--- config.mk ---
export PLATFORM = ihp-sg13g2
export DESIGN_NAME = prog_mem_loader
export DESIGN_NICKNAME = d
export VERILOG_FILES = /design/src/rtl/prog_mem_loader.sv
export SDC_FILE = /design/constraint.sdc
export NUM_CORES = 1
export LEC_CHECK = 0
export BUFFER_PORTS_ARGS = -buffer_cell sg13g2_buf_2
export CAP_MARGIN = 10
export CORE_ASPECT_RATIO = 0.5
export CORE_MARGIN = 18
export CORE_UTILIZATION = 41
export CTS_BUF_LIST = sg13g2_buf_16
export DETAILED_ROUTE_END_ITERATION = 10
export GPL_TIMING_DRIVEN = 0
export PLACE_DENSITY = 0.64
export REMOVE_ABC_BUFFERS = 1
export SYNTH_ARGS = -nofsm -noshare
export SYNTH_HDL_FRONTEND = slang
export SYNTH_SLANG_ARGS = --single-unit
--- constraint.sdc ---
create_clock -name clk -period 4.7 [get_ports clk]
set_input_delay 0.235 -clock clk [delete_from_list [all_inputs] [get_ports clk]]
set_output_delay 0.235 -clock clk [all_outputs]
set_load 0.005 [all_outputs]
--- src/rtl/prog_mem_loader.sv ---
// 16x8 flop program memory with a byte-stream loader that holds the CPU in reset while loading.
// Optional macro PMEM_DEFAULT_PROG_EN presets a small demo program on reset instead of all zeros.
module prog_mem_loader #(
  parameter logic [23:0] TIMEOUT = 24'd12_000_000
) (
  input  logic       clk,
  input  logic       reset,
  input  logic [3:0] adr,
  output logic [7:0] dout,
  input  logic       load_start,
  input  logic       load_valid,
  input  logic [7:0] load_data,
  output logic       load_ready,
  output logic       cpu_run,
  output logic       load_err,
  output logic       load_busy
);

  typedef enum logic {RUN, LOAD} state_t;

`ifdef PMEM_DEFAULT_PROG_EN
  // MVI 1; MOV r6,r0; LROTATE r0; JMP 1
  localparam logic [7:0] RESET_IMAGE [16] = '{8'hA1, 8'h30, 8'h78, 8'h91, default: 8'h00};
`else
  localparam logic [7:0] RESET_IMAGE [16] = '{default: 8'h00};
`endif

  state_t      state_q;
  logic [7:0]  mem_q [16];
  logic [3:0]  wptr_q;
  logic [23:0] idle_q;
  logic [23:0] idle_d;
  logic        cpu_run_q;
  logic        load_ready_q;
  logic        load_busy_q;
  logic        load_err_q;
  logic        wr_en;

  // A restart pulse wins over a byte presented in the same cycle.
  assign wr_en  = (state_q == LOAD) && load_valid && load_ready_q && !load_start;
  assign idle_d = (idle_q == 24'hFF_FFFF) ? idle_q : idle_q + 24'd1;
  assign dout   = mem_q[adr];

  assign cpu_run    = cpu_run_q;
  assign load_ready = load_ready_q;
  assign load_busy  = load_busy_q;
  assign load_err   = load_err_q;

  always_ff @(posedge clk or posedge reset) begin
    if (reset) begin
      for (int i = 0; i < 16; i++) mem_q[i] <= RESET_IMAGE[i];
    end else if (wr_en) begin
      mem_q[wptr_q] <= load_data;
    end
  end

  always_ff @(posedge clk or posedge reset) begin
    if (reset) begin
      state_q      <= RUN;
      wptr_q       <= 4'd0;
      idle_q       <= 24'd0;
      cpu_run_q    <= 1'b0;
      load_ready_q <= 1'b0;
      load_busy_q  <= 1'b0;
      load_err_q   <= 1'b0;
    end else begin
      case (state_q)
        RUN: begin
          cpu_run_q <= 1'b1;
          if (load_start) begin
            state_q      <= LOAD;
            wptr_q       <= 4'd0;
            idle_q       <= 24'd0;
            load_err_q   <= 1'b0;
            cpu_run_q    <= 1'b0;
            load_ready_q <= 1'b1;
            load_busy_q  <= 1'b1;
          end
        end
        LOAD: begin
          if (load_start) begin
            wptr_q <= 4'd0;
            idle_q <= 24'd0;
          end else if (wr_en) begin
            wptr_q <= wptr_q + 4'd1;
            idle_q <= 24'd0;
            if (wptr_q == 4'd15) begin
              state_q      <= RUN;
              cpu_run_q    <= 1'b1;
              load_ready_q <= 1'b0;
              load_busy_q  <= 1'b0;
            end
          end else if (idle_q == TIMEOUT - 24'd1) begin
            state_q      <= RUN;
            wptr_q       <= 4'd0;
            idle_q       <= 24'd0;
            load_err_q   <= 1'b1;
            cpu_run_q    <= 1'b1;
            load_ready_q <= 1'b0;
            load_busy_q  <= 1'b0;
          end else begin
            idle_q <= idle_d;
          end
        end
        default: state_q <= RUN;
      endcase
    end
  end

endmodule

==> results.tsv, run 1 <==
stage	metric	value	unit
outcome	status	complete, but fails checks	
outcome	violations	max-fanout violations	
sta	setup_viol	0	
global_route	gr-total-overflow	0	
sta	tightest_slew	1.25	ns
logic_synthesis	synth_top_area_share	0.553	
finish	n_antenna_cell	0	
clock_network	cts_sinks	160	
clock_network	cts_root_buf	buf_16	
placement	hpwlAfterDp	16.5	mm
finish	syn_to_final_growth	16.4	%
setup_path	reg2regPathDepth	4	
logic_synthesis	ys_seq_area_frac	0.553	
global_route	grt_pass1_wl	38.5	mm
placement	gp_congestion	0.436	
clock_network	holdBufCountCts	0	
sta	slew_viol_final	0	
finish	fin_cells	666	
setup_path	crit_slowest_cell	nor3_1	
setup_path	cp.arrival	2.31	ns
detailed_routing	avgViaCountPerCell	7.21	
floorplan	rows	34	
worst_hold_path	min_delay_path_depth	2	
clock_network	cts_buffers	49	
finish	design_area	16500	sq um
detailed_routing	routed_wl	24.9	mm
setup_path	r2r-start	state_q$_DFF_PP0_	
floorplan	die-area	50100	sq um
logic_synthesis	avgSynthCellArea	24.0	sq um
placement	postPlaceCellArea	14300	sq um
global_route	grt_pass1_vias	5294	
setup_path	cp.buffers_inverters	0	
clock_network	path_clk_slew	0.02	ns
logic_synthesis	syn_area	14200	sq um
finish	fillCellCount	1749	
setup_path	crit_required	4.85	ns
logic_synthesis	yosys_most_used_dff	dfrbpq_1	
setup_path	cp-startpoint	state_q$_DFF_PP0_	
logic_synthesis	ys_seq_elements	160	
global_route	track_usage	0.0667	
power	power.density	267	nW/um^2
sta	clock_skew	0.0119	ns
detailed_routing	drtPass1Iterations	4	
setup_path	reg2reg_to	mem_q[25]$_DFFE_PP0P_	
power	cellLeakagePower	1220	nW
logic_synthesis	synthCells	590	
floorplan	pin_count	28	
worst_hold_path	hp-class	in2reg	
logic_synthesis	synth.distinct_cells	35	
finish	layout.nets	684	
sta	period_minus_slack	2.16	ns
sta	fmax	0.463	GHz
setup_path	critical_path_class	reg2reg	
sta	relSlewSlack	0.501	
worst_hold_path	worstHoldStart	load_data[2]	
setup_path	slowest_delay	1.01	ns
setup_path	endpoint_kind	flop	
sta	rsz0062_at_grt	no	
logic_synthesis	synth_most_common_cell	dfrbpq_1	
detailed_routing	drtIter0Drc	219	
setup_path	path_max_fanout	8	
logic_synthesis	synth_top_cell_by_area	dfrbpq_1	
logic_synthesis	ys_warn_count	1	
logic_synthesis	synth_area_leaders	dfrbpq_1 (55%), mux2_1 (17%), mux4_1 (11%)	
sta	period_share	0.460	
setup_path	cp_cell_sequence	nor2b_2 > nand4_1 > nor3_1 > mux2_1	
sta	drv_fanout	1	
finish	drive_gt1_frac	0.129	
sta	hold_violations	0	
sta	finalSetupTns	0	ns
finish	finish.utilization	0.489	
placement	portBuffers	27	
job	drv_cap	0	
power	finalPower	4.42	mW
global_route	grt_max_degree	17	
clock_network	cts_tree	built	
setup_path	start_kind	flop	
detailed_routing	drt-wirelength-per-cell	37.4	um
detailed_routing	drtAntennaViolNets	0	
global_route	antenna_found_initial	0	
floorplan	initial_core_util	0.420	
clock_network	cts_setup_buffers	0	
floorplan	coreArea	33700	sq um
floorplan	die_w	299	um
clock_network	cts.path.max_buffers	3	
logic_synthesis	synthTopCellsByCount	dfrbpq_1 (160), mux2_1 (130), buf_1 (44)	
detailed_routing	drc_errors	0	
worst_hold_path	min_to	mem_q[26]$_DFFE_PP0P_	
clock_network	htree_levels	5	
placement	dp.cells	617	
floorplan	die_height	168	um
setup_path	r2r_slack	2.54	ns
power	vdd_drop_max	3.42	mV
floorplan	tapCellCount	0	
detailed_routing	vias	4801	
setup_path	crit_family	simple AND/OR/NAND/NOR gates	
clock_network	clk_latency	0.29	ns
clock_network	cts_resized	0	
==> metrics by stage <==
stage | setup WS [ns] | hold WS (ns)
after floorplan | 1.53 | 0.270
after global placement | 0.423 | 0.282
after detailed placement | 2.52 | 0.291
after CTS | 2.52 | 0.132
after global routing | 2.39 | 0.116
final | 2.54 | 0.152
==> layout by cell type, fill, tap and decap left out, drive strengths merged, types with 2 or more instances in the layout <==
master,count
o21ai,32
dfrbpq,160
and3,3
mux4,40
a21o,13
nor3,7
nor4,5
and4,8
buf,141
a22oi,4
or3,2
nand2b,6
nand4,10
nand2,26
nor2b,6
inv,10
mux2,130
a21oi,17
nor2,17
nand3,15
and2,10
==> routing by layer <==
layer   global-route usage  vias to the layer above  routed length, um
Metal5                   0                        -                  0
Metal2               0.157                     2301              13100
Metal1                   -                     2471                  -
Metal3               0.114                       29              11700
Metal4                   0                        0                117
==> area by class of cell <==
cell class	count	area, sq um	area share
Sequential cell	160	7840	0.475
Multi-Input combinational cell	355	5680	0.344
Clock buffer	49	2220	0.135
Timing Repair Buffer	92	717	0.0434
Inverter	10	54.4	0.00330
==> kinds of logic (layout without fill, tap and decap cells) <==
logic type             after synthesis  count (layout)  share of synthesized area
AND/OR/NAND/NOR                    117             117                     0.0783
multiplexers                       170             170                      0.274
buffers and inverters               75             151                     0.0468
XOR/XNOR                             1               1                    0.00102
AO/OA/AOI/OAI                       67              67                     0.0475
flip-flops                         160             160                      0.553
==> flip-flops by register name, summed over array words and instances (netlist names) <==
name       count
load_err       1
mem_q        128
wptr_q         4
cpu_run        1
load_busy      1
idle_q        24
state_q        1
==> power breakdown <==
group | switching [mW] | internal [mW]
logic | 0.0905 | 0.158
registers | 0.0558 | 2.07
clock network | 0.534 | 1.51
total | 0.680 | 3.74
==> worst max path at each step <==
stage,end,cells past startpoint
after floorplan,cpu_run$_DFFE_PP0P_,1
after global placement,mem_q[15]$_DFFE_PP0P_,2
after detailed placement,mem_q[30]$_DFFE_PP0P_,5
after CTS,mem_q[28]$_DFFE_PP0P_,4
after global routing,mem_q[28]$_DFFE_PP0P_,4
final,mem_q[25]$_DFFE_PP0P_,4
(Power assumes the default switching activity.)
==> run 2: changes to the inputs <==
clock period = 2.27 ns   (was 4.7 ns; I/O delays follow)
==> results.tsv, run 2 (synthesis results as in run 1) <==
stage	metric	value	unit
outcome	status	complete, but fails checks	
outcome	violations	max-fanout violations	
global_route	antenna_found_initial	0	
setup_path	r2r-start	state_q$_DFF_PP0_	
power	vdd_drop_max	7.08	mV
sta	period_minus_slack	2.10	ns
clock_network	cts_tree	built	
finish	n_antenna_cell	0	
detailed_routing	drtPass1Iterations	4	
power	power.density	552	nW/um^2
power	switchingPower	1.41	mW
detailed_routing	drtIter0Drc	221	
floorplan	die-area	50100	sq um
floorplan	initial_core_util	0.420	
clock_network	cts_setup_buffers	0	
detailed_routing	vias	4817	
power	combPwrFrac	0.057	
detailed_routing	drt-wirelength-per-cell	37.3	um
clock_network	cts_root_buf	buf_16	
sta	drv_fanout	1	
global_route	track_usage	0.0667	
sta	period_share	0.923	
placement	portBuffers	27	
setup_path	critical_path_class	reg2reg	
sta	fmax	0.477	GHz
sta	hold_violations	0	
clock_network	cts_sinks	160	
detailed_routing	routed_wl	24.9	mm
global_route	grt_pass1_vias	5294	
clock_network	cts_buffers	49	
detailed_routing	drtAntennaViolNets	0	
power	p_clk_frac	0.462	
floorplan	tapCellCount	0	
placement	hpwlAfterDp	16.5	mm
clock_network	htree_levels	5	
worst_hold_path	worstHoldStart	load_data[7]	
detailed_routing	avgViaCountPerCell	7.21	
detailed_routing	routed-wl-metal4	151	um
worst_hold_path	hp-class	in2reg	
setup_path	cp-startpoint	state_q$_DFF_PP0_	
finish	largestRegisters	mem_q (128), idle_q (24), wptr_q (4)	
global_route	grt_max_degree	17	
finish	drive_gt1_frac	0.130	
floorplan	coreArea	33700	sq um
sta	finalSetupTns	0	ns
setup_path	endpoint_kind	flop	
job	drv_cap	0	
clock_network	cts.path.max_buffers	3	
setup_path	crit_required	2.42	ns
placement	gp_congestion	0.436	
placement	postPlaceCellArea	14300	sq um
power	p_sw_frac	0.154	
floorplan	rows	34	
setup_path	start_kind	flop	
floorplan	pin_count	28	
floorplan	die_height	168	um
sta	clock_skew	0.0126	ns
sta	fin_hold_ws	0.0436	ns
power	cellLeakagePower	1220	nW
sta	rsz0062_at_grt	no	
setup_path	path_max_fanout	8	
detailed_routing	drc_errors	0	
finish	design_area	16600	sq um
finish	top_register	mem_q	
detailed_routing	wl_metal2	13.0	mm
finish	mostFrequentLayoutCell	dfrbpq_1	
sta	tightest_slew	1.12	ns
global_route	grt_pass1_wl	38.5	mm
global_route	gr-total-overflow	0	
detailed_routing	wl_metal3	11.7	mm
clock_network	clk_latency	0.29	ns
sta	setup_viol	0	
finish	mostFrequentLayoutCells	dfrbpq_1 (160), mux2_1 (130), buf_1 (65), buf_16 (49), mux4_1 (40)	
finish	syn_to_final_growth	16.7	%
setup_path	cp.arrival	2.25	ns
power	internal_power	7.74	mW
sta	relSlewSlack	0.552	
sta	slew_viol_final	0	
floorplan	die_w	299	um
power	seq_power_share	0.481	
finish	largest_reg_flops	128	
finish	layout.nets	686	
clock_network	path_clk_slew	0.02	ns
-- run 2: cell types whose count changed in the layout (fill, tap and decap cells not counted) --
cell,previous run,this run
nor3_2,2,3
nor3_1,5,4
dlygate4sd3_1,0,2
-- run 2: cell type report --
class | instances | area (sq um)
Clock buffer | 49 | 2220
Multi-Input combinational cell | 355 | 5690
Fill cell | 1747 | 17200
Inverter | 10 | 54.4
Timing Repair Buffer | 94 | 749
Sequential cell | 160 | 7840
-- run 2: through the flow --
| stage | power (mW) | worst slack [ns] | util | instances |
|---|---|---|---|---|
| after floorplan | 4.77 | -0.774 | - | 525 |
| after global placement | 4.94 | -1.89 | 0.410 | 552 |
| after detailed placement | 4.94 | 0.0962 | 0.423 | 617 |
| after CTS | 9.16 | 0.0883 | 0.489 | 666 |
| after global routing | 9.37 | 0.00381 | 0.491 | 668 |
| final | 9.15 | 0.174 | 0.491 | 668 |
-- run 2: repair_timing --
item	4_1_cts	5_1_grt
endpoints found under the hold margin	0	2
endpoints found under the setup margin	0	4
hold buffers	0	2
resized for setup	0	1
-- run 2: metal layers --
metal   vias to the layer above  part of all wire  track usage
Metal5                        -                 0            0
Metal4                        0            0.0061            0
Metal3                       26              0.47        0.114
Metal2                     2310              0.52        0.157
Metal1                     2481                 -            -
-- run 2: final timing paths --
check / endpoint / cells after the start / slack [ns]
worst max-delay path: mem_q[12]$_DFFE_PP0P_ / 4 / 0.17
worst min-delay path: mem_q[23]$_DFFE_PP0P_ / 2 / 0.04
worst max register to register: mem_q[12]$_DFFE_PP0P_ / 4 / 0.17
worst min register to register: cpu_run$_DFFE_PP0P_ / 2 / 0.29
max in group asynchronous: mem_q[119]$_DFFE_PP0P_ / 6 / 1.36
min in group asynchronous: idle_q[22]$_DFFE_PP0P_ / 4 / 0.32
-- run 2: power by group through the flow --
stage	logic (mW)	clock network, mW	registers, mW
floorplan	0.358	0	4.41
global placement	0.483	0	4.46
detailed placement	0.516	0	4.42
CTS	0.520	4.24	4.40
global route	0.559	4.38	4.42
finish	0.517	4.23	4.40
-- run 2: worst max-delay path, stage by stage (launching register included) --
cell,delay [ns]
dfrbpq_1,0.24
nor2b_2,0.19
nand4_1,0.28
nor3_1,0.93
mux2_1,0.33
==> run 3: changes to the inputs <==
CORE_UTILIZATION = 61   (was 41)
PLACE_DENSITY = not set   (was 0.64)
PLACE_DENSITY_LB_ADDON = 0.12   (was not set)
==> results.tsv, run 3 (synthesis results as in run 1) <==
stage	metric	value	unit
outcome	status	complete, but fails checks	
outcome	violations	max-fanout violations	
detailed_routing	avgViaCountPerCell	7.39	
clock_network	path_clk_slew	0.02	ns
sta	period_minus_slack	2.08	ns
sta	finalSetupTns	0	ns
placement	gp_congestion	0.437	
placement	hpwlAfterDp	17.2	mm
worst_hold_path	min_to	state_q$_DFF_PP0_	
clock_network	cts_tree	built	
job	drv_cap	0	
sta	drv_fanout	1	
clock_network	htree_levels	5	
setup_path	endpoint_kind	flop	
power	power.density	552	nW/um^2
setup_path	cp.arrival	2.23	ns
sta	hold_violations	0	
clock_network	clk_latency	0.28	ns
detailed_routing	routed-wl-metal4	368	um
floorplan	die_w	252	um
clock_network	cts_setup_buffers	0	
sta	period_share	0.915	
power	switchingPower	1.42	mW
power	internal_power	7.74	mW
setup_path	reg2reg_to	load_busy$_DFFE_PP0P_	
sta	slew_viol_final	0	
sta	rsz0062_at_grt	no	
clock_network	cts_buffers	49	
sta	relSlewSlack	0.653	
power	p_clk_frac	0.462	
finish	largestRegisters	mem_q (128), idle_q (24), wptr_q (4)	
sta	setup_viol	0	
worst_hold_path	min_delay_path_depth	2	
detailed_routing	drtPass1Iterations	4	
sta	clock_skew	0.00919	ns
global_route	grt_pass1_vias	5298	
floorplan	coreArea	22800	sq um
power	finalPower	9.16	mW
global_route	antenna_found_initial	0	
setup_path	r2r_slack	0.19	ns
detailed_routing	wl_metal3	12.2	mm
finish	syn_to_final_growth	16.9	%
placement	portBuffers	27	
setup_path	crit_required	2.42	ns
power	combPwrFrac	0.057	
setup_path	reg2regPathDepth	7	
sta	tightest_slew	0.871	ns
detailed_routing	routed_wl	25.5	mm
power	p_sw_frac	0.155	
finish	drive_gt1_frac	0.131	
floorplan	tapCellCount	0	
worst_hold_path	worstHoldStart	load_start	
floorplan	pin_count	28	
finish	top_register	mem_q	
floorplan	die_height	144	um
detailed_routing	drtAntennaViolNets	0	
floorplan	die-area	36200	sq um
detailed_routing	top_layer	Metal4	
floorplan	initial_core_util	0.623	
clock_network	cts_root_buf	buf_16	
detailed_routing	drc_errors	0	
power	vdd_drop_max	8.14	mV
finish	mostFrequentLayoutCell	dfrbpq_1	
finish	largest_reg_flops	128	
setup_path	critical_path_class	reg2reg	
detailed_routing	vias	4948	
finish	n_antenna_cell	0	
detailed_routing	wl_metal2	13.0	mm
setup_path	start_kind	flop	
global_route	track_usage	0.0976	
global_route	gr-total-overflow	0	
sta	fmax	0.481	GHz
detailed_routing	drtIter0Drc	246	
finish	layout.nets	688	
clock_network	cts.path.max_buffers	3	
finish	mostFrequentLayoutCells	dfrbpq_1 (160), mux2_1 (130), buf_1 (66), buf_16 (49), mux4_1 (40)	
power	seq_power_share	0.481	
setup_path	r2r-start	state_q$_DFF_PP0_	
power	cellLeakagePower	543	nW
worst_hold_path	hp-class	in2reg	
detailed_routing	drt-wirelength-per-cell	38.1	um
global_route	grt_pass1_wl	39.6	mm
floorplan	rows	28	
clock_network	cts_sinks	160	
setup_path	path_max_fanout	8	
global_route	grt_max_degree	17	
## run 3: cell types whose count changed in the layout (fill, tap and decap cells not counted)
cell	before	now
buf_1	65	66
dlygate4sd3_1	2	3
nor3_1	4	3
nor3_2	3	4
## run 3: worst max path at each step
stage	start	end	slack (ns)	depth (start not counted)
4_1_cts	state_q$_DFF_PP0_	mem_q[31]$_DFFE_PP0P_	0.07	4
3_3_place_gp	reset	mem_q[0]$_DFFE_PP0P_	-1.90	2
6_report	state_q$_DFF_PP0_	load_busy$_DFFE_PP0P_	0.19	7
3_5_place_dp	state_q$_DFF_PP0_	mem_q[8]$_DFFE_PP0P_	0.12	4
5_1_grt	state_q$_DFF_PP0_	load_busy$_DFFE_PP0P_	0.06	7
2_1_floorplan	reset	cpu_run$_DFFE_PP0P_	-0.77	1
## run 3: power by group through the flow
stage                     clock network [mW]  registers [mW]  logic [mW]
after CTS                               4.24            4.40       0.526
after global placement                     0            4.46       0.486
after global routing                    4.37            4.43       0.566
after floorplan                            0            4.41       0.358
final                                   4.23            4.40       0.524
after detailed placement                   0            4.42       0.517
## run 3: layer usage
metal   vias to the layer above  track usage
Metal2                     2386        0.232
Metal3                       68        0.166
Metal1                     2494            -
Metal4                        0            0
Metal5                        -            0
## run 3: repair_timing
item                                    in CTS  in global routing
hold buffers                                 3                  0
gates resized for setup                      1                  1
hold endpoints to repair                     3                  0
endpoints found under the setup margin       1                  7
## run 3: layout make-up
cell class	instances	area [sq um]
Clock buffer	49	2220
Fill cell	827	6180
Inverter	10	54.4
Timing Repair Buffer	96	773
Sequential cell	160	7840
Multi-Input combinational cell	355	5700
## run 3: critical path, cell delays in order (launching register included)
cell,delay [ns]
dfrbpq_1,0.24
nor2b_2,0.20
nand4_1,0.32
nor2_1,0.49
buf_1,0.41
a21oi_1,0.11
o21ai_1,0.11
a22oi_1,0.08
## run 3: stage by stage
stage                     cells  area, sq um   util  hold slack [ns]  setup slack (ns)
after floorplan             525        13600      -            0.221            -0.774
after global placement      552        13800  0.607            0.283             -1.90
after detailed placement    618        14300  0.628            0.290             0.116
after CTS                   670        16600  0.728           0.0181            0.0690
after global routing        670        16600  0.729           0.0198            0.0585
final                       670        16600  0.729           0.0446             0.193
